**config.mk**
```make
export PLATFORM = ihp-sg13g2
export DESIGN_NAME = alu_exec_unit
export DESIGN_NICKNAME = d
export VERILOG_FILES = /design/src/rtl/alu_exec_unit.sv
export SDC_FILE = /design/constraint.sdc
export NUM_CORES = 1
export LEC_CHECK = 0
export ABC_AREA = 1
export ABC_CLOCK_PERIOD_IN_PS = 8300
export BUFFER_PORTS_ARGS = -buffer_cell sg13g2_buf_2
export CORE_UTILIZATION = 35
export DETAILED_ROUTE_END_ITERATION = 16
export PLACE_DENSITY = 0.52
export SLEW_MARGIN = 20
export SYNTH_ARGS = -nofsm -noshare
export SYNTH_HDL_FRONTEND = slang
export SYNTH_SLANG_ARGS = --single-unit
```
**constraint.sdc**
```tcl
create_clock -name clk -period 8.3 [get_ports clk]
set_clock_uncertainty 0.15 [all_clocks]
set_input_delay 2.075 -clock clk [delete_from_list [all_inputs] [get_ports clk]]
set_output_delay 2.075 -clock clk [all_outputs]
set_load 0.03 [all_outputs]
```
**src/rtl/alu_exec_unit.sv**
```systemverilog
// ---------------------------------------------------------------------------
// alu_pkg + alu_exec_unit
//
// Execute-stage ALU. One-cycle arithmetic/logic ops, iterative shifter that
// retires up to SHIFT_STEP bits per cycle. Produces the result and the
// ZF/SF/OF/CF flags consumed by the branch unit.
//
// Ports
//   clk        in   1      clock, all state on rising edge
//   rst        in   1      synchronous active-high reset
//   in_valid   in   1      operation offered
//   in_ready   out  1      unit can accept (high only in IDLE)
//   aluctr     in   alu_t  operation code from alu_control
//   op_a       in   XLEN   operand A (rs1/PC)
//   op_b       in   XLEN   operand B (rs2/imm); shift amount in low bits
//   out_valid  out  1      result/flags valid (DONE)
//   out_ready  in   1      consumer accepts result
//   result     out  XLEN   ALU result
//   zf/sf/of/cf out 1      zero / sign / signed-overflow / carry-borrow
//   illegal    out  1      aluctr was ALU_UNDEFINED or an unknown code
//   dbg_state  out  2      current FSM state (IDLE=0, SHIFT=1, DONE=2)
//
// Handshake: an input transfer happens on a rising edge where
// in_valid && in_ready; an output transfer happens on a rising edge where
// out_valid && out_ready. A producer may not retract its valid before the
// transfer; ready never depends combinationally on the partner's valid.
// ---------------------------------------------------------------------------
package alu_pkg;
  typedef enum logic [3:0] {
    ALU_ADD       = 4'd0,
    ALU_SUB       = 4'd1,
    ALU_AND       = 4'd2,
    ALU_OR        = 4'd3,
    ALU_XOR       = 4'd4,
    ALU_SLT       = 4'd5,
    ALU_SLTU      = 4'd6,
    ALU_SLL       = 4'd7,
    ALU_SRL       = 4'd8,
    ALU_SRA       = 4'd9,
    ALU_UNDEFINED = 4'd10
  } alu_t;
endpackage

module alu_exec_unit
  import alu_pkg::*;
#(
  parameter int XLEN       = 32,
  parameter int SHIFT_STEP = 1
) (
  input  logic            clk,
  input  logic            rst,
  input  logic            in_valid,
  output logic            in_ready,
  input  alu_t            aluctr,
  input  logic [XLEN-1:0] op_a,
  input  logic [XLEN-1:0] op_b,
  output logic            out_valid,
  input  logic            out_ready,
  output logic [XLEN-1:0] result,
  output logic            zf,
  output logic            sf,
  output logic            of,
  output logic            cf,
  output logic            illegal,
  output logic [1:0]      dbg_state
);

  localparam int SHW = $clog2(XLEN);
  // One extra bit so SHIFT_STEP == XLEN is still representable.
  localparam logic [SHW:0] STEP = (SHW+1)'(SHIFT_STEP);

  typedef enum logic [1:0] {
    S_IDLE  = 2'd0,
    S_SHIFT = 2'd1,
    S_DONE  = 2'd2
  } state_t;

  // -------------------------------------------------------------------------
  // State
  // -------------------------------------------------------------------------
  state_t          state_q,   state_d;
  alu_t            kind_q,    kind_d;
  logic [XLEN-1:0] shreg_q,   shreg_d;
  logic [SHW:0]    rem_q,     rem_d;
  logic [XLEN-1:0] result_q,  result_d;
  logic            zf_q,      zf_d;
  logic            sf_q,      sf_d;
  logic            of_q,      of_d;
  logic            cf_q,      cf_d;
  logic            illegal_q, illegal_d;

  // -------------------------------------------------------------------------
  // Single-cycle arithmetic
  // -------------------------------------------------------------------------
  logic [XLEN:0] add_full;
  logic [XLEN:0] sub_full;
  logic          add_of;
  logic          sub_of;
  logic          slt;
  logic          sltu;

  assign add_full = {1'b0, op_a} + {1'b0, op_b};
  // Bit XLEN of the widened difference is the borrow, i.e. unsigned a < b.
  assign sub_full = {1'b0, op_a} - {1'b0, op_b};
  // Overflow: operands of equal sign (ADD) / opposite sign (SUB) produce
  // a result whose sign differs from op_a.
  assign add_of   = (op_a[XLEN-1] == op_b[XLEN-1]) &&
                    (add_full[XLEN-1] != op_a[XLEN-1]);
  assign sub_of   = (op_a[XLEN-1] != op_b[XLEN-1]) &&
                    (sub_full[XLEN-1] != op_a[XLEN-1]);
  assign slt      = $signed(op_a) < $signed(op_b);
  assign sltu     = op_a < op_b;

  // -------------------------------------------------------------------------
  // Iterative shifter. In IDLE it works directly on the incoming operands so
  // the first step happens on the accept edge; in SHIFT it continues from the
  // partially shifted register. A shift of k steps therefore presents its
  // result k cycles after acceptance, and a zero-amount shift degenerates to
  // a one-cycle pass-through of op_a.
  // -------------------------------------------------------------------------
  logic [XLEN-1:0] sh_src;
  logic [SHW:0]    sh_rem;
  alu_t            sh_kind;
  logic [SHW:0]    sh_step;
  logic [XLEN-1:0] sh_out;
  logic [SHW:0]    sh_rem_next;

  always_comb begin
    if (state_q == S_IDLE) begin
      sh_src  = op_a;
      sh_rem  = {1'b0, op_b[SHW-1:0]};  // upper bits of op_b ignored
      sh_kind = aluctr;
    end else begin
      sh_src  = shreg_q;
      sh_rem  = rem_q;
      sh_kind = kind_q;
    end
    sh_step = (sh_rem < STEP) ? sh_rem : STEP;
    case (sh_kind)
      ALU_SLL: sh_out = sh_src << sh_step;
      ALU_SRA: sh_out = $signed(sh_src) >>> sh_step;
      default: sh_out = sh_src >> sh_step;
    endcase
    sh_rem_next = sh_rem - sh_step;
  end

  // -------------------------------------------------------------------------
  // Opcode decode for an operation presented in IDLE
  // -------------------------------------------------------------------------
  logic [XLEN-1:0] res_c;
  logic            cf_c;
  logic            of_c;
  logic            ill_c;
  logic            is_shift_c;

  always_comb begin
    res_c      = '0;
    cf_c       = 1'b0;
    of_c       = 1'b0;
    ill_c      = 1'b0;
    is_shift_c = 1'b0;
    case (aluctr)
      ALU_ADD: begin
        res_c = add_full[XLEN-1:0];
        cf_c  = add_full[XLEN];
        of_c  = add_of;
      end
      ALU_SUB: begin
        res_c = sub_full[XLEN-1:0];
        cf_c  = sub_full[XLEN];
        of_c  = sub_of;
      end
      ALU_AND:  res_c = op_a & op_b;
      ALU_OR:   res_c = op_a | op_b;
      ALU_XOR:  res_c = op_a ^ op_b;
      ALU_SLT:  res_c = {{(XLEN-1){1'b0}}, slt};
      ALU_SLTU: res_c = {{(XLEN-1){1'b0}}, sltu};
      ALU_SLL, ALU_SRL, ALU_SRA: begin
        res_c      = sh_out;
        is_shift_c = 1'b1;
      end
      // ALU_UNDEFINED and any unassigned encoding: result stays 0 (so zf=1).
      default:  ill_c = 1'b1;
    endcase
  end

  // -------------------------------------------------------------------------
  // FSM next-state and datapath register updates
  // -------------------------------------------------------------------------
  always_comb begin
    state_d   = state_q;
    kind_d    = kind_q;
    shreg_d   = shreg_q;
    rem_d     = rem_q;
    result_d  = result_q;
    zf_d      = zf_q;
    sf_d      = sf_q;
    of_d      = of_q;
    cf_d      = cf_q;
    illegal_d = illegal_q;

    case (state_q)
      S_IDLE: begin
        if (in_valid) begin
          if (is_shift_c && (sh_rem_next != '0)) begin
            state_d = S_SHIFT;
            kind_d  = aluctr;
            shreg_d = sh_out;
            rem_d   = sh_rem_next;
          end else begin
            state_d   = S_DONE;
            result_d  = res_c;
            zf_d      = (res_c == '0);
            sf_d      = res_c[XLEN-1];
            of_d      = of_c;
            cf_d      = cf_c;
            illegal_d = ill_c;
          end
        end
      end

      S_SHIFT: begin
        shreg_d = sh_out;
        rem_d   = sh_rem_next;
        if (sh_rem_next == '0) begin
          state_d   = S_DONE;
          result_d  = sh_out;
          zf_d      = (sh_out == '0);
          sf_d      = sh_out[XLEN-1];
          of_d      = 1'b0;
          cf_d      = 1'b0;
          illegal_d = 1'b0;
        end
      end

      // Result and flags are held untouched until the consumer takes them.
      S_DONE: begin
        if (out_ready) begin
          state_d = S_IDLE;
        end
      end

      default: state_d = S_IDLE;
    endcase
  end

  always_ff @(posedge clk) begin
    if (rst) begin
      state_q   <= S_IDLE;
      kind_q    <= ALU_ADD;
      shreg_q   <= '0;
      rem_q     <= '0;
      result_q  <= '0;
      zf_q      <= 1'b0;
      sf_q      <= 1'b0;
      of_q      <= 1'b0;
      cf_q      <= 1'b0;
      illegal_q <= 1'b0;
    end else begin
      state_q   <= state_d;
      kind_q    <= kind_d;
      shreg_q   <= shreg_d;
      rem_q     <= rem_d;
      result_q  <= result_d;
      zf_q      <= zf_d;
      sf_q      <= sf_d;
      of_q      <= of_d;
      cf_q      <= cf_d;
      illegal_q <= illegal_d;
    end
  end

  // -------------------------------------------------------------------------
  // Outputs
  // -------------------------------------------------------------------------
  assign in_ready  = (state_q == S_IDLE);
  assign out_valid = (state_q == S_DONE);
  assign result    = result_q;
  assign zf        = zf_q;
  assign sf        = sf_q;
  assign of        = of_q;
  assign cf        = cf_q;
  assign illegal   = illegal_q;
  assign dbg_state = state_q;

endmodule
```
**ihp-sg13g2_excerpts/config.mk**
```make
# Some lines of ihp-sg13g2/config.mk
# The design's config.mk overrides what is set with ?=.
export DONT_USE_CELLS += \
sg13g2_lgcp_1 \
sg13g2_sighold \
sg13g2_slgcp_1 \
sg13g2_dfrbp_2
export MIN_ROUTING_LAYER    ?= Metal2
export MAX_ROUTING_LAYER    ?= Metal5
```
**ihp-sg13g2_excerpts/tech.lef**
```lef
# Some lines of ihp-sg13g2/lef/sg13g2_tech.lef
LAYER Metal1
  TYPE ROUTING ;
  DIRECTION HORIZONTAL ;
  PITCH 0.42 ;
  WIDTH 0.16 ;
END Metal1
LAYER Metal2
  TYPE ROUTING ;
  DIRECTION VERTICAL ;
  PITCH 0.48 ;
  WIDTH 0.20 ;
END Metal2
LAYER Metal3
  TYPE ROUTING ;
  DIRECTION HORIZONTAL ;
  PITCH 0.42 ;
  WIDTH 0.20 ;
END Metal3
LAYER Metal4
  TYPE ROUTING ;
  DIRECTION VERTICAL ;
  PITCH 0.48 ;
  WIDTH 0.20 ;
END Metal4
LAYER Metal5
  TYPE ROUTING ;
  DIRECTION HORIZONTAL ;
  PITCH 0.42 ;
  WIDTH 0.20 ;
END Metal5
# Some lines of ihp-sg13g2/lef/sg13g2_stdcell.lef
SITE CoreSite
  CLASS CORE ;
  SIZE 0.48 BY 3.78 ;
END CoreSite
```
**ihp-sg13g2_excerpts/setRC.tcl**
```tcl
# Some lines of ihp-sg13g2/setRC.tcl
# Resistance in kohm and capacitance in pF, per um of wire. Final timing uses extracted values instead.
set_layer_rc -layer Metal2 -resistance 2.53519E-03 -capacitance 1.69121E-04
set_layer_rc -layer Metal3 -resistance 1.54329E-03 -capacitance 1.82832E-04
set_layer_rc -layer Metal4 -resistance 6.31424E-04 -capacitance 1.66454E-04
set_layer_rc -layer Metal5 -resistance 6.84051E-04 -capacitance 8.57431E-05
set_wire_rc -signal -resistance 2.07259E-03 -capacitance 1.73072E-04
set_wire_rc -clock -resistance 2.48603E-03 -capacitance 1.44812E-04
```
**ihp-sg13g2_excerpts/cells.lib**
```liberty
/* Parts of the Liberty data used for synthesis and timing (excerpt, values as in the source).
   Cells: for some kinds of gate, the type with the most instances after synthesis of the first run.
   Some cells of the worst setup path after layout of the first run are included. Some of that
   path's arcs have their delay table, in full. Where several tables fit an arc's edges, the slowest
   sets its delay; tables that set no delay on this path are left out. Other cells, attributes and
   tables are omitted. */
/* ihp-sg13g2/lib/sg13g2_stdcell_typ_1p20V_25C.lib */
library (sg13g2_stdcell_typ_1p20V_25C) {
  delay_model : table_lookup;
  capacitive_load_unit (1,pf);
  leakage_power_unit : "1pW";
  time_unit : "1ns";
  voltage_unit : "1V";
  input_threshold_pct_fall : 50;
  input_threshold_pct_rise : 50;
  nom_temperature : 25;
  nom_voltage : 1.2;
  output_threshold_pct_fall : 50;
  output_threshold_pct_rise : 50;
  slew_lower_threshold_pct_fall : 20;
  slew_lower_threshold_pct_rise : 20;
  slew_upper_threshold_pct_fall : 80;
  slew_upper_threshold_pct_rise : 80;
  operating_conditions (sg13g2_stdcell_typ_1p20V_25C) {
    process : 1;
    temperature : 25;
    voltage : 1.2;
  }
  lu_table_template (TIMING_DELAY_7x7ds1) {
    variable_1 : input_net_transition;
    variable_2 : total_output_net_capacitance;
  }
  cell (sg13g2_a21oi_1) {
    area : 9.072;
    cell_leakage_power : 114.477;
    pin (Y) {
      direction : "output";
      function : "!((A1*A2)+B1)";
    }
    pin (A1) {
      direction : "input";
      capacitance : 0.00301392;
    }
    pin (A2) {
      direction : "input";
      capacitance : 0.00304949;
    }
    pin (B1) {
      direction : "input";
      capacitance : 0.00287829;
    }
  }
  cell (sg13g2_inv_1) {
    area : 5.4432;
    cell_leakage_power : 63.0032;
    pin (Y) {
      direction : "output";
      function : "!(A)";
    }
    pin (A) {
      direction : "input";
      capacitance : 0.00286745;
    }
  }
  cell (sg13g2_nand2_1) {
    area : 7.2576;
    cell_leakage_power : 81.2456;
    pin (Y) {
      direction : "output";
      function : "!(A*B)";
    }
    pin (A) {
      direction : "input";
      capacitance : 0.00288593;
    }
    pin (B) {
      direction : "input";
      capacitance : 0.00297812;
    }
  }
  cell (sg13g2_nor2_1) {
    area : 7.2576;
    cell_leakage_power : 82.9235;
    pin (Y) {
      direction : "output";
      function : "!(A+B)";
      timing () {
        related_pin : "B";
        timing_sense : negative_unate;
        timing_type : combinational;
        cell_rise (TIMING_DELAY_7x7ds1) {
          index_1 ("0.0186, 0.0966, 0.174, 0.3294, 0.6408, 1.263, 2.5074");
          index_2 ("0.001, 0.0234, 0.039, 0.0648, 0.108, 0.18, 0.3");
          values ( \
            "0.0354437, 0.167884, 0.257977, 0.406183, 0.654438, 1.06774, 1.75696", \
            "0.0583183, 0.203188, 0.293381, 0.442158, 0.690831, 1.10461, 1.79402", \
            "0.0706742, 0.236449, 0.327929, 0.476635, 0.725244, 1.14, 1.82824", \
            "0.0875366, 0.294866, 0.395804, 0.54924, 0.798443, 1.21217, 1.90141", \
            "0.110238, 0.382659, 0.507416, 0.682432, 0.944948, 1.36212, 2.05097", \
            "0.139966, 0.503209, 0.664244, 0.885028, 1.19355, 1.64636, 2.34522", \
            "0.178398, 0.659607, 0.878351, 1.16965, 1.5666, 2.11326, 2.89652" \
          );
        }
      }
    }
    pin (A) {
      direction : "input";
      capacitance : 0.00304068;
    }
    pin (B) {
      direction : "input";
      capacitance : 0.00291906;
    }
  }
  cell (sg13g2_o21ai_1) {
    area : 9.072;
    cell_leakage_power : 126.64;
    pin (Y) {
      direction : "output";
      function : "!((A1+A2)*B1)";
      timing () {
        related_pin : "B1";
        timing_sense : negative_unate;
        timing_type : combinational;
        when : "(!A1 * A2)";
        cell_fall (TIMING_DELAY_7x7ds1) {
          index_1 ("0.0186, 0.0966, 0.174, 0.3294, 0.6408, 1.263, 2.5074");
          index_2 ("0.001, 0.0234, 0.039, 0.0648, 0.108, 0.18, 0.3");
          values ( \
            "0.0305325, 0.125421, 0.189685, 0.295857, 0.473533, 0.769475, 1.2627", \
            "0.0513187, 0.164905, 0.230136, 0.336448, 0.514298, 0.81075, 1.30396", \
            "0.0623565, 0.198658, 0.268314, 0.376429, 0.554242, 0.850408, 1.34397", \
            "0.0764785, 0.250706, 0.332275, 0.450627, 0.633447, 0.929889, 1.42266", \
            "0.0946925, 0.325776, 0.429484, 0.57201, 0.778373, 1.08925, 1.58432", \
            "0.116567, 0.429012, 0.565673, 0.750947, 1.00547, 1.36629, 1.89842", \
            "0.139551, 0.558188, 0.747135, 0.995308, 1.33004, 1.78661, 2.42144" \
          );
        }
      }
    }
    pin (A1) {
      direction : "input";
      capacitance : 0.00337155;
    }
    pin (A2) {
      direction : "input";
      capacitance : 0.0033406;
    }
    pin (B1) {
      direction : "input";
      capacitance : 0.00320963;
    }
  }
}
```
# --- Word level (Yosys, flattened, before mapping) ---
# Index checks and enable logic that the tools add are counted.
word_totals:
  reg_bits: 81
  inputBits: 72
  out_inout_bits: 41
  wordCells: 103
classes:
  n_addsub: 3
  order_cmp: 3
  eq_ne: 22
  shift: 3
  mux: 43
  bitwise_logic: 3
  n_reduce_logical: 16
ops:
  columns: ["operator", "n"]
  rows:
  - ["$pmux 32 s8", 1]
  - ["$mux 32", 6]
  - ["$pmux 32 s2", 3]
  - ["$logic_not 32->1", 2]
  - ["$lt 32x32->1", 2]
  - ["$add 32x32->33", 1]
  - ["$sub 32x32->33", 1]
  - ["$and 32x32->32", 1]
  - ["$or 32x32->32", 1]
  - ["$shl 32x6->32", 1]
  - ["$shr 32x6->32", 1]
  - ["$sshr 32x6->32", 1]
  - ["$xor 32x32->32", 1]
  - ["$mux 6", 4]
  - ["$eq 4x3->1 const B", 5]
  - ["$mux 1", 15]
  - ["$pmux 1 s2", 7]
  - ["$eq 4x4->1 const B", 3]
  - ["$pmux 6 s2", 1]
  - ["$reduce_or 10->1", 1]
  - ["$reduce_and 3->1", 3]
  - ["$eq 4x2->1 const B", 2]
  - ["$mux 2", 4]
  - ["$logic_not 6->1", 1]
  - ["other kinds (18)", 25]

# --- Depth between registers and ports, before layout ---
# Gate-level depths: netlist of the first run.
depth:
  ltp_word: 11
  depth_mapped: 37
  mapped_depth_nobuf: 37

# --- Worst setup path after synthesis of the first run ---
# OpenSTA, ideal clock, no wires.
synth_timing:
  kind: "input to register"
  from: "input port op_a[1]"
  to: "register zf_q, in the netlist zf"
  t_arrival_ns: 4.176
  required_ns: 8.028
  setup_slack_ns: 3.852
  stages: 34
  n_path_buf: 1
  path_cell_list: "buf_8 -> xor2_1 -> nand2_2 -> nand2_2 -> nand2_2 -> nand3_1 -> nand3_1 -> nand2_2 -> nand3_1 -> nand2_2 -> nand2_2 -> nand2_2 -> nand2_2 -> nand2_2 -> nand2_2 -> o21ai_1 -> nand2_2 -> nand2_2 -> nand2_2 -> nand2_2 -> nand2_2 -> nand2_2 -> nand2_2 -> nand2_2 -> nand2_1 -> nand3_1 -> nand3_1 -> nor3_2 -> nand2_2 -> nor2_2 -> nand2_1 -> nor2_2 -> nand2_2 -> a21oi_2"
synth_via:
  elab_chain_len: 8
synth_lines:
  columns: ["element", "line", "source"]
  rows:
  - ["from (decl)", "55", "input logic [XLEN-1:0] op_a,"]
  - ["$mux 32", "129", "if (state_q == S_IDLE) begin"]
  - ["$shr 32x6->32 (tied with other cells)", "142", "default: sh_out = sh_src >> sh_step;"]
  - ["$pmux 32 s2", "139", "case (sh_kind)"]
  - ["$pmux 32 s8", "162", "case (aluctr)"]
  - ["$logic_not 32->1", "213", "zf_d = (res_c == '0);"]
  - ["$mux 1", "205", "if (is_shift_c && (sh_rem_next != '0)) begin"]
  - ["$mux 1", "204", "if (in_valid) begin"]
  - ["$pmux 1 s2 (*)", "202", "case (state_q)"]
  - ["to (signal assigned)", "265", "zf_q <= zf_d;"]
  - ["to (decl)", "86", "logic zf_q, zf_d;"]
# Mark *: on every way between the ends. The rest lies on a longest branch, timed or not. The select of a mux whose other input is x is not followed.
# A chain may end at the register's enable or synchronous reset.

# --- Worst setup path in the final report of the first run ---
layout_timing:
  from: "input port op_b[2]"
  to: "register zf_q, in the netlist zf"
layout_via:
  elab_chain_len: 10
layout_lines:
  columns: ["element", "line", "source"]
  rows:
  - ["from (decl)", "56", "input logic [XLEN-1:0] op_b,"]
  - ["$mux 6", "129", null]
  - ["$lt 6x1->1", "138", "sh_step = (sh_rem < STEP) ? sh_rem : STEP;"]
  - ["$mux 6", "138", null]
  - ["$shr 32x6->32 (tied with other cells)", "142", null]
  - ["$pmux 32 s2", "139", null]
  - ["$pmux 32 s8", "162", null]
  - ["$logic_not 32->1", "213", null]
  - ["$mux 1", "205", null]
  - ["$mux 1", "204", null]
  - ["$pmux 1 s2", "202", null]
# Parallel ways exist; a longest one is shown, timed or not. The select of a mux whose other input is x is not followed.

# --- Cells and area after synthesis of the first run, for the excerpt's cell types ---
synth_cell_usage:
  columns: ["cell_type", "n", "total_area_um2"]
  rows:
  - ["nand2_1", 227, 1647.5]
  - ["a21oi_1", 226, 2050.3]
  - ["inv_1", 184, 1001.5]
  - ["nor2_1", 179, 1299.1]
  - ["o21ai_1", 178, 1614.8]
  - ["types not in the excerpt (31)", 511, 8465.3]
  - ["total", 1505, 16078.5]

# --- Cell delays on the worst setup path of the routed design of the first run ---
# With extracted wires. A load is pins plus wire; the timer also models wire resistance, so a delay can differ from the table's value at that load.
layout_path_start:
  kind: "input to register"
  port_arrival_ns: 2.0750
layout_path_arcs:
  columns: ["cell_type", "pins", "edges", "wire_delay_in_ns", "input_slew_ns", "fanout", "load_cap_pF", "cell_delay_ns"]
  rows:
  - ["buf_2", "A -> X", "fall -> fall", 0.0001, 0.0001, 3, 0.0135, 0.0691]
  - ["inv_1", "A -> Y", "fall -> rise", 0.0001, 0.0322, 2, 0.0073, 0.0432]
  - ["a21oi_1", "A1 -> Y", "rise -> fall", 0.0000, 0.0388, 4, 0.0209, 0.1341]
  - ["nor3_2", "C -> Y", "fall -> rise", 0.0002, 0.1424, 1, 0.0089, 0.1165]
  - ["nand2_2", "A -> Y", "rise -> fall", 0.0001, 0.1062, 4, 0.0177, 0.0953]
  - ["nor2b_2", "A -> Y", "fall -> rise", 0.0002, 0.0752, 5, 0.0348, 0.1534]
  - ["buf_1", "A -> X", "rise -> rise", 0.0008, 0.1616, 7, 0.0461, 0.2303]
  - ["buf_1", "A -> X", "rise -> rise", 0.0006, 0.1929, 8, 0.0392, 0.2184]
  - ["nor2_1", "B -> Y", "rise -> fall", 0.0004, 0.1654, 1, 0.0040, 0.0661]
  - ["a22oi_1", "B2 -> Y", "fall -> rise", 0.0000, 0.0451, 1, 0.0044, 0.0787]
  - ["o21ai_1", "B1 -> Y", "rise -> fall", 0.0000, 0.0910, 3, 0.0199, 0.1444]
  - ["a22oi_1", "B2 -> Y", "fall -> rise", 0.0002, 0.1449, 1, 0.0041, 0.1085]
  - ["[6 not listed]", null, null, null, null, null, null, null]
  - ["nand3_1", "A -> Y", "rise -> fall", 0.0001, 0.1237, 1, 0.0056, 0.1066]
  - ["nor2_1", "B -> Y", "fall -> rise", 0.0001, 0.0839, 1, 0.0046, 0.0776]
  - ["nand2_1", "A -> Y", "rise -> fall", 0.0000, 0.0663, 1, 0.0064, 0.0695]
  - ["nor3_1", "C -> Y", "fall -> rise", 0.0001, 0.0547, 1, 0.0077, 0.1271]
  - ["nand3_1", "A -> Y", "rise -> fall", 0.0001, 0.1346, 1, 0.0058, 0.1110]
  - ["nor2_1", "B -> Y", "fall -> rise", 0.0001, 0.0872, 1, 0.0039, 0.0742]
  - ["nand3_1", "A -> Y", "rise -> fall", 0.0000, 0.0622, 1, 0.0100, 0.1155]
  - ["nor3_2", "C -> Y", "fall -> rise", 0.0002, 0.1158, 1, 0.0065, 0.0992]
  - ["nand2_1", "A -> Y", "rise -> fall", 0.0001, 0.0896, 1, 0.0061, 0.0762]
  - ["nor2_2", "B -> Y", "fall -> rise", 0.0000, 0.0607, 1, 0.0075, 0.0639]
  - ["nand2_2", "A -> Y", "rise -> fall", 0.0001, 0.0540, 1, 0.0078, 0.0536]
  - ["a21oi_2", "A1 -> Y", "fall -> rise", 0.0001, 0.0405, 1, 0.0033, 0.0565]
layout_capture:
  t_arrival_ns: 5.0554
  required_ns: 8.3266
  setup_slack_ns: 3.2712

==> flow_metrics.tcl, run 1 <==
set metrics [dict create \
    syn_inst 1505 \
    grt_overflow 0 \
    syn_area_per_cell_sq_um 10.68 \
    worstPathArrival_ps 5060 \
    routed_wirelength_mm 45.25 \
    r2r_cells 30 \
    endpoint_kind "flip-flop" \
    grtUsageTotal 0.09620 \
    drt_first_iter_violations 595 \
    period_minus_slack_ps 5029 \
    dieArea_sq_um 62170 \
    cts_tree "done" \
    powerDensity_nw_per_um2 82.18 \
    finalSetupViolations 0 \
    fin_tns_setup_ps 0 \
    dp_slack_ps 2971 \
    hp-class "flip-flop to flip-flop" \
    nWellTaps 0 \
    clock_sinks 80 \
    final-max-slew-violation-count 0 \
    port-buffer-count 112 \
    start_kind "input pin" \
    metal3_length_mm 21.37 \
    finalWorstSetupSlack_ps 3271 \
    power_w 0.001511 \
    drv_fanout 1 \
    maxCapViolations 0 \
    regArea_sq_um 3919 \
    die_y_um 249.3 \
    metal3_usage 0.1651 \
    rsz0062_at_grt "no" \
    multi_input_area_sq_um 10360 \
    irDropWorstVdd_v 0.001007 \
    synth_flop_cell "dfrbpq_1" \
    ys_seq_area_frac 0.2437 \
    crit_required_ps 8330 \
    hold_viol_final 0 \
    grt_max_degree 17 \
    max_slew_margin 0.7568 \
    final_common_cell "nand2_1" \
    ctsHoldBuffers 0 \
    first_global_vias 10250 \
    wl_metal2_mm 22.46 \
    routedWlPerCell_um 26.11 \
    worst_pin_slew_ps 609.8 \
    initial_core_util 0.3556 \
    post_route_cells_drive_above_1_share 0.1327 \
    hold_path_depth 2 \
    fmax_mhz 198.9 \
    dpl.hpwl_mm 37.72 \
    final_cell_mix "nand2_1, a21oi_1, inv_1" \
    cts_setup_buffers 0 \
    antenna_found_initial 0 \
    nNetsFinal 1807 \
    syn_to_final_growth_pct 14.38 \
    fp.dieW_um 249.3 \
    synth.distinct_cells 36 \
    cts_buffers 17 \
    critPathSlowestCell "buf_1" \
    core-area_sq_um 45210 \
    grt_pass1_wl_mm 68.38 \
    ctsRootBufferMaster "buf_8" \
    ys_seq_elements 80 \
    cts_max_path_buffers 2 \
    io_pins 113 \
    yosys_warnings 1 \
    avgViaCountPerCell 5.931 \
    p_leak_nw 1712 \
    via_count 10280 \
    cts_resized 0 \
    status "finished with violations" \
    metal4_length_mm 1.417 \
    grt.metal4_usage 0.0005599 \
    cpPeakStageDelay_ps 230 \
    metal2_usage 0.2244 \
    critPathMaxFanout 8 \
    antenna_cells 0 \
    drc_errors 0 \
    fillers 3124 \
    rows 56 \
    htree_num_levels 4 \
    place_congestion 0.5087 \
    path_class "input pin to flip-flop" \
    top_usage_layer "Metal2" \
    firstDrtPassIters 5 \
    min_period_over_period 0.6059 \
    clk_latency_ps 300 \
    path_clk_slew_ps 30 \
    syn_area_sq_um 16080 \
    ant_nets 0 \
    violations "fanout limit" \
]
-- cells by family (layout without fill, tap and decap cells) --
group	after synthesis	count (layout)	synth area share
simple gates	667	667	0.3449
compound gates	466	466	0.2777
buf+inv	267	416	0.1114
flops	80	80	0.2437
xor+xnor	23	23	0.02076
other cells	1	80	0.0004514
mux	1	1	0.001128
-- final cells by class --
class,count,area share
Multi-Input combinational cell,1157,0.5634
Sequential cell,80,0.2131
Clock buffer,17,0.04075
Tie cell,80,0.03157
Inverter,191,0.05801
Timing Repair Buffer,208,0.09313
-- power breakdown --
| group | total [W] | switching (W) | internal [W] |
|---|---|---|---|
| logic | 0.000482 | 0.000330 | 0.000152 |
| registers | 0.000598 | 0.0000140 | 0.000584 |
| clock network | 0.000431 | 0.000141 | 0.000289 |
| total | 0.00151 | 0.000485 | 0.00102 |
-- worst paths after layout --
check                          end                 startpoint  slack (ps)
min reg2reg  rem_q[5]$_SDFFE_PP0P_      rem_q[5]$_SDFFE_PP0P_         130
min          rem_q[5]$_SDFFE_PP0P_      rem_q[5]$_SDFFE_PP0P_         130
max reg2reg        zf$_SDFFE_PP0P_  dbg_state[1]$_SDFFE_PP0P_        4550
max                zf$_SDFFE_PP0P_                    op_b[2]        3270
-- Yosys cell counts, types with 7 or more instances --
cell | count | area (sq um)
a221oi_1 | 21 | 304.8
nor2b_1 | 39 | 353.8
nand4_1 | 8 | 87.09
buf_2 | 8 | 72.58
o21ai_1 | 178 | 1615
a21oi_1 | 226 | 2050
inv_1 | 184 | 1002
buf_8 | 7 | 165.1
nor2_2 | 13 | 141.5
a22oi_1 | 19 | 206.1
nand3_1 | 75 | 680.4
a21o_1 | 17 | 215.9
dfrbpq_1 | 80 | 3919
buf_1 | 55 | 399.2
nor3_1 | 14 | 127.0
nand2_1 | 227 | 1647
nand2b_1 | 22 | 199.6
xnor2_1 | 20 | 290.3
nand2_2 | 66 | 718.5
nor2_1 | 179 | 1299
-- state kept, by name (all words and copies together) (netlist names) --
name and count:
of 1, dbg_state 2, illegal 1, zf 1, shreg_q 32, result 32
rem_q 6, cf 1, kind_q 4
-- worst max-delay path, delay by kind of cell --
kind | cells | cell delay, ps
AO/OA/AOI/OAI | 6 | 590
buffers and inverters | 5 | 600
AND/OR/NAND/NOR | 19 | 1800
-- per-stage QoR --
step / std cells / hold WS, ps / area [sq um] / util
global placement: 1716 / 119.6 / 17640 / 0.3902
finish: 1733 / 125.2 / 18390 / 0.4067
floorplan: 1584 / 107.8 / 16650 / -
detailed placement: 1716 / 123.0 / 17640 / 0.3902
CTS: 1733 / 130.9 / 18390 / 0.4067
global route: 1733 / 146.8 / 18390 / 0.4067
-- per-layer routing --
layer,vias to the layer above,part of all wire
Metal1,5393,-
Metal2,4675,0.50
Metal3,208,0.47
Metal4,2,0.031
Metal5,-,0.000066
(Power assumes the default switching activity.)
==> run 2, diff against run 1 <==
--- a/config.mk
+++ b/config.mk
@@ -6,7 +6,7 @@
 export NUM_CORES = 1
 export LEC_CHECK = 0
 export ABC_AREA = 1
-export ABC_CLOCK_PERIOD_IN_PS = 8300
+export ABC_CLOCK_PERIOD_IN_PS = 4800
 export BUFFER_PORTS_ARGS = -buffer_cell sg13g2_buf_2
 export CORE_UTILIZATION = 35
 export DETAILED_ROUTE_END_ITERATION = 16
==> constraint.sdc (replaced) <==
create_clock -name clk -period 4.8 [get_ports clk]
set_clock_uncertainty 0.15 [all_clocks]
set_input_delay 1.2 -clock clk [delete_from_list [all_inputs] [get_ports clk]]
set_output_delay 1.2 -clock clk [all_outputs]
set_load 0.03 [all_outputs]
==> run 2 against run 1 <==
The flow still finishes with violations (fanout limit). Via count increased by 0.29%. Clock power up 75%. Count of clock-buffer cells in the layout stayed put. Register-to-register slack lost 3500 ps. Sequential share of layout area about the same. Non-clock buffer count rose by 4. Critical path type unchanged. Critical endpoint unchanged.
==> flow_metrics.tcl, run 2 (synthesis gave the netlist of run 1 again) <==
set metrics [dict create \
    grt_overflow 0 \
    fin_tns_setup_ps 0 \
    violations "fanout limit" \
    powerDensity_nw_per_um2 142.3 \
    dpl.hpwl_mm 37.98 \
    critPathBufInv 5 \
    grt_max_degree 17 \
    ctsHoldBuffers 0 \
    clk_latency_ps 320 \
    drv_fanout 1 \
    irDropWorstVdd_v 0.002588 \
    avgViaCountPerCell 5.934 \
    die_y_um 249.3 \
    syn_to_final_growth_pct 14.57 \
    finalSetupViolations 0 \
    cts_tree "done" \
    critPathSlowestCell "buf_1" \
    drt_first_iter_violations 624 \
    path_class "input pin to flip-flop" \
    firstDrtPassIters 6 \
    dp_slack_ps 451.4 \
    place_congestion 0.5074 \
    hp-class "flip-flop to flip-flop" \
    fp.dieW_um 249.3 \
    cpPeakStageDelay_ps 210 \
    dieArea_sq_um 62170 \
    worstPathArrival_ps 4070 \
    clock_sinks 80 \
    endpoint_kind "flip-flop" \
    first_global_vias 10290 \
    worst_pin_slew_ps 882.5 \
    ctsRootBufferMaster "buf_8" \
    cts_resized 0 \
    io_pins 113 \
    critPathMaxFanout 8 \
    path_clk_slew_ps 30 \
    via_count 10310 \
    nWellTaps 0 \
    crit_family "simple AND/OR/NAND/NOR gates" \
    rsz0062_at_grt "no" \
    hold_viol_final 0 \
    cts_buffers 17 \
    nNetsFinal 1811 \
    antenna_cells 0 \
    cts_setup_buffers 0 \
    rows 56 \
    start_kind "input pin" \
    finalWorstSetupSlack_ps 755.9 \
    drc_errors 0 \
    ant_nets 0 \
    max_slew_margin 0.6480 \
    antenna_found_initial 0 \
    status "finished with violations" \
    fin_util 0.4074 \
    fillers 3104 \
    initial_core_util 0.3556 \
    routed_wirelength_mm 45.63 \
    core-area_sq_um 45210 \
    dp_cells 1720 \
    grtUsageTotal 0.09733 \
    p_leak_nw 1717 \
    final-max-slew-violation-count 0 \
    cts_max_path_buffers 2 \
    min_period_over_period 0.8425 \
    final_cell_mix "nand2_1, a21oi_1, inv_1" \
    routedWlPerCell_um 26.27 \
    crit_required_ps 4830 \
    htree_num_levels 4 \
    final_common_cell "nand2_1" \
    layout.cells.non_filler 1737 \
    grt_pass1_wl_mm 69.20 \
    power_w 0.002621 \
    post_route_cells_drive_above_1_share 0.1330 \
    port-buffer-count 112 \
    maxCapViolations 0 \
    fmax_mhz 247.3 \
    period_minus_slack_ps 4044 \
]
[run 2: changes by cell type in the layout (fill, tap and decap cells not counted), sizes merged]
cell | previous run | this run
buf | 225 | 229
[run 2: area by class of cell]
class                      instances  area [sq um]  area share
multi-input combinational       1157         10360      0.5625
sequential                        80          3919      0.2127
timing repair buffer             212          1744     0.09465
inverter                         191          1067     0.05791
clock buffer                      17         749.3     0.04068
tie                               80         580.6     0.03152
[run 2: where the power goes]
| part | switching [W] | total [W] | internal (W) |
|---|---|---|---|
| registers | 0.0000252 | 0.00103 | 0.00101 |
| clock network | 0.000252 | 0.000753 | 0.000500 |
| logic | 0.000568 | 0.000833 | 0.000265 |
[run 2: routing by layer]
layer / vias to the layer above / part of all wire / global-route usage / routed length [um]
Metal5: - / 0 / 0 / 0
Metal4: 0 / 0.039 / 0.001050 / 1762
Metal3: 263 / 0.47 / 0.1675 / 21430
Metal2: 4650 / 0.49 / 0.2260 / 22440
Metal1: 5395 / - / - / -
[run 2: path summary, 6_finish.rpt]
kind | endpoint | depth (start not counted) | start | slack [ps]
worst max-delay path | zf$_SDFFE_PP0P_ | 28 | op_b[2] | 760
worst min-delay path | rem_q[5]$_SDFFE_PP0P_ | 2 | rem_q[5]$_SDFFE_PP0P_ | 130
worst max register to register | zf$_SDFFE_PP0P_ | 30 | dbg_state[0]$_SDFFE_PP0P_ | 1040
worst min register to register | rem_q[5]$_SDFFE_PP0P_ | 2 | rem_q[5]$_SDFFE_PP0P_ | 130
[run 2: worst min-delay path, cell delays in order (launching register included)]
cell and delay, ps:
dfrbpq_1 170, inv_1 40, nor3_1 40
[run 2: stage by stage]
stage | instance area (sq um) | hold slack (ps)
floorplan | 16650 | 107.8
global placement | 17670 | 119.7
detailed placement | 17670 | 128.4
CTS | 18420 | 136.5
global route | 18420 | 151.8
finish | 18420 | 130.3
==> run 3, diff against run 2 <==
--- a/config.mk
+++ b/config.mk
@@ -6,11 +6,11 @@
 export NUM_CORES = 1
 export LEC_CHECK = 0
 export ABC_AREA = 1
-export ABC_CLOCK_PERIOD_IN_PS = 4800
+export ABC_CLOCK_PERIOD_IN_PS = 3700
 export BUFFER_PORTS_ARGS = -buffer_cell sg13g2_buf_2
 export CORE_UTILIZATION = 35
 export DETAILED_ROUTE_END_ITERATION = 16
-export PLACE_DENSITY = 0.52
+export PLACE_DENSITY = 0.54
 export SLEW_MARGIN = 20
 export SYNTH_ARGS = -nofsm -noshare
 export SYNTH_HDL_FRONTEND = slang
==> constraint.sdc (replaced) <==
create_clock -name clk -period 3.7 [get_ports clk]
set_clock_uncertainty 0.15 [all_clocks]
set_input_delay 0.925 -clock clk [delete_from_list [all_inputs] [get_ports clk]]
set_output_delay 0.925 -clock clk [all_outputs]
set_load 0.03 [all_outputs]
==> run 3 against run 2 <==
The flow still finishes with violations (fanout limit). Die area is the same. Critical endpoint unchanged. Hold slack gained 9.8 ps. Setup slack lost 540 ps. Global-route usage is essentially flat. Sequential share of layout area shrank 0.95 points. First-iteration DRC count grew 14%. Sequential power grew 30%. Combinational power grew 40%. Wire length grew 0.65%. Critical path depth is the same. Highest routed layer is now Metal5. Design area grew 4.7%. Via count grew 4.3%.
==> flow_metrics.tcl, run 3 (synthesis gave the netlist of run 1 again) <==
set metrics [dict create \
    maxCapViolations 0 \
    p_leak_nw 1664 \
    drt_first_iter_violations 714 \
    fp.dieW_um 249.3 \
    status "finished with violations" \
    post_route_cells_drive_above_1_share 0.1383 \
    fin_util 0.4264 \
    violations "fanout limit" \
    reg2reg_to "zf$_SDFFE_PP0P_" \
    avgViaCountPerCell 5.857 \
    final-max-slew-violation-count 0 \
    htree_num_levels 4 \
    via_count 10750 \
    antenna_cells 0 \
    endpoint_kind "flip-flop" \
    cts_tree "done" \
    finalHoldWorstSlack_ps 140.0 \
    drv_fanout 1 \
    period_minus_slack_ps 3487 \
    hold_end "kind_q[2]$_SDFFE_PP0P_" \
    final_cell_mix "a21oi_1, nand2_1, buf_1" \
    start_kind "input pin" \
    drc_errors 0 \
    rr_startpoint "dbg_state[0]$_SDFFE_PP0P_" \
    finalSetupViolations 0 \
    ctsRootBufferMaster "buf_8" \
    crit_required_ps 3730 \
    regArea_sq_um 3919 \
    dieArea_sq_um 62170 \
    syn_to_final_growth_pct 19.92 \
    hp-class "flip-flop to flip-flop" \
    place_congestion 0.5170 \
    fmax_mhz 286.8 \
    cts_buffers 17 \
    nNetsFinal 1910 \
    hold_path_depth 2 \
    cts_max_path_buffers 2 \
    min_period_over_period 0.9425 \
    hold_viol_final 0 \
    cpPeakStageDelay_ps 150 \
    initial_core_util 0.3556 \
    multi_input_area_sq_um 10410 \
    critPathMaxFanout 8 \
    path_class "input pin to flip-flop" \
    nWellTaps 0 \
    fillers 3102 \
    irDropWorstVdd_v 0.005660 \
    r2r_cells 27 \
    grt_pass1_wl_mm 69.77 \
    worstHoldStart "kind_q[2]$_SDFFE_PP0P_" \
    routedWlPerCell_um 25.01 \
    firstDrtPassIters 5 \
    routed_wirelength_mm 45.93 \
    die_y_um 249.3 \
    worstPathArrival_ps 3520 \
    ant_nets 0 \
    rrSetupSlack_ps 340 \
    path_clk_slew_ps 30 \
    grt_overflow 0 \
    io_pins 113 \
    ctsHoldBuffers 0 \
    clock_sinks 80 \
    final_common_cell "a21oi_1" \
    clk_latency_ps 310 \
    core-area_sq_um 45210 \
    worst_pin_slew_ps 474.4 \
    rows 56 \
    grt_max_degree 17 \
    max_slew_margin 0.8108 \
    critPathSlowestCell "nand2_2" \
    antenna_found_initial 0 \
    grtUsageTotal 0.09767 \
    powerDensity_nw_per_um2 180.6 \
    worst_path_most_repeated_cell "nor2_1" \
    first_global_vias 10640 \
    port-buffer-count 112 \
    power_w 0.003481 \
    dpl.hpwl_mm 38.45 \
]
-- run 3: cell types whose count changed in the layout (fill, tap and decap cells not counted), moves of 3 or more --
cell / delta
nand2_1: -3
buf_1: +87
buf_2: +7
nor3_2: +3
nor2_2: +3
nor3_1: -3
nand2_2: +3
buf_8: +5
nor2_1: -3
-- run 3: layout make-up --
cell class	count	area share
clock buffer	17	0.03886
inverter	191	0.05552
multi-input combinational	1157	0.5397
sequential	80	0.2033
tie	80	0.03011
timing repair buffer	311	0.1326
-- run 3: worst max-delay path by stage --
stage	to	slack, ps	start	depth (start not counted)
final	zf$_SDFFE_PP0P_	210	aluctr[0]	28
after global routing	zf$_SDFFE_PP0P_	-10	op_a[1]	30
after CTS	zf$_SDFFE_PP0P_	190	aluctr[1]	27
after detailed placement	zf$_SDFFE_PP0P_	-110	aluctr[1]	27
after global placement	zf$_SDFFE_PP0P_	-130	aluctr[1]	25
after floorplan	zf$_SDFFE_PP0P_	400	op_a[1]	34
-- run 3: stage by stage --
step / TNS, ps / instance area [sq um] / std cells / setup slack [ps]
CTS: 0 / 19070 / 1818 / 193.3
floorplan: 0 / 16650 / 1584 / 401.8
global route: -11.36 / 19280 / 1836 / -11.36
finish: 0 / 19280 / 1836 / 212.9
global placement: -131.1 / 18320 / 1801 / -131.1
detailed placement: -113.9 / 18320 / 1801 / -113.9
-- run 3: power by group --
group | switching, W | total (W) | internal (W)
sequential | 0.0000332 | 0.00134 | 0.00131
combinational | 0.000765 | 0.00117 | 0.000400
clock | 0.000324 | 0.000973 | 0.000648
total | 0.00112 | 0.00348 | 0.00236
-- run 3: worst max-delay path: cells and delay by family --
kind                   cells  cell delay [ps]
and+or+nand+nor           15             1470
AOI/OAI and AO/OA          7              580
buffers and inverters      6              540
-- run 3: metal layers --
layer | wire length [um] | share of wire | global-route usage | up-vias
Metal5 | 5 | 0.00011 | 0 | -
Metal2 | 22650 | 0.49 | 0.2300 | 4843
Metal4 | 1791 | 0.039 | 0.0009798 | 2
Metal1 | - | - | - | 5596
Metal3 | 21480 | 0.47 | 0.1656 | 313
-- run 3: repair_timing --
action	4_1_cts	5_1_grt
setup endpoints to repair	0	2
gates resized for setup	0	16
endpoints found under the hold margin	0	0
setup buffers	0	18
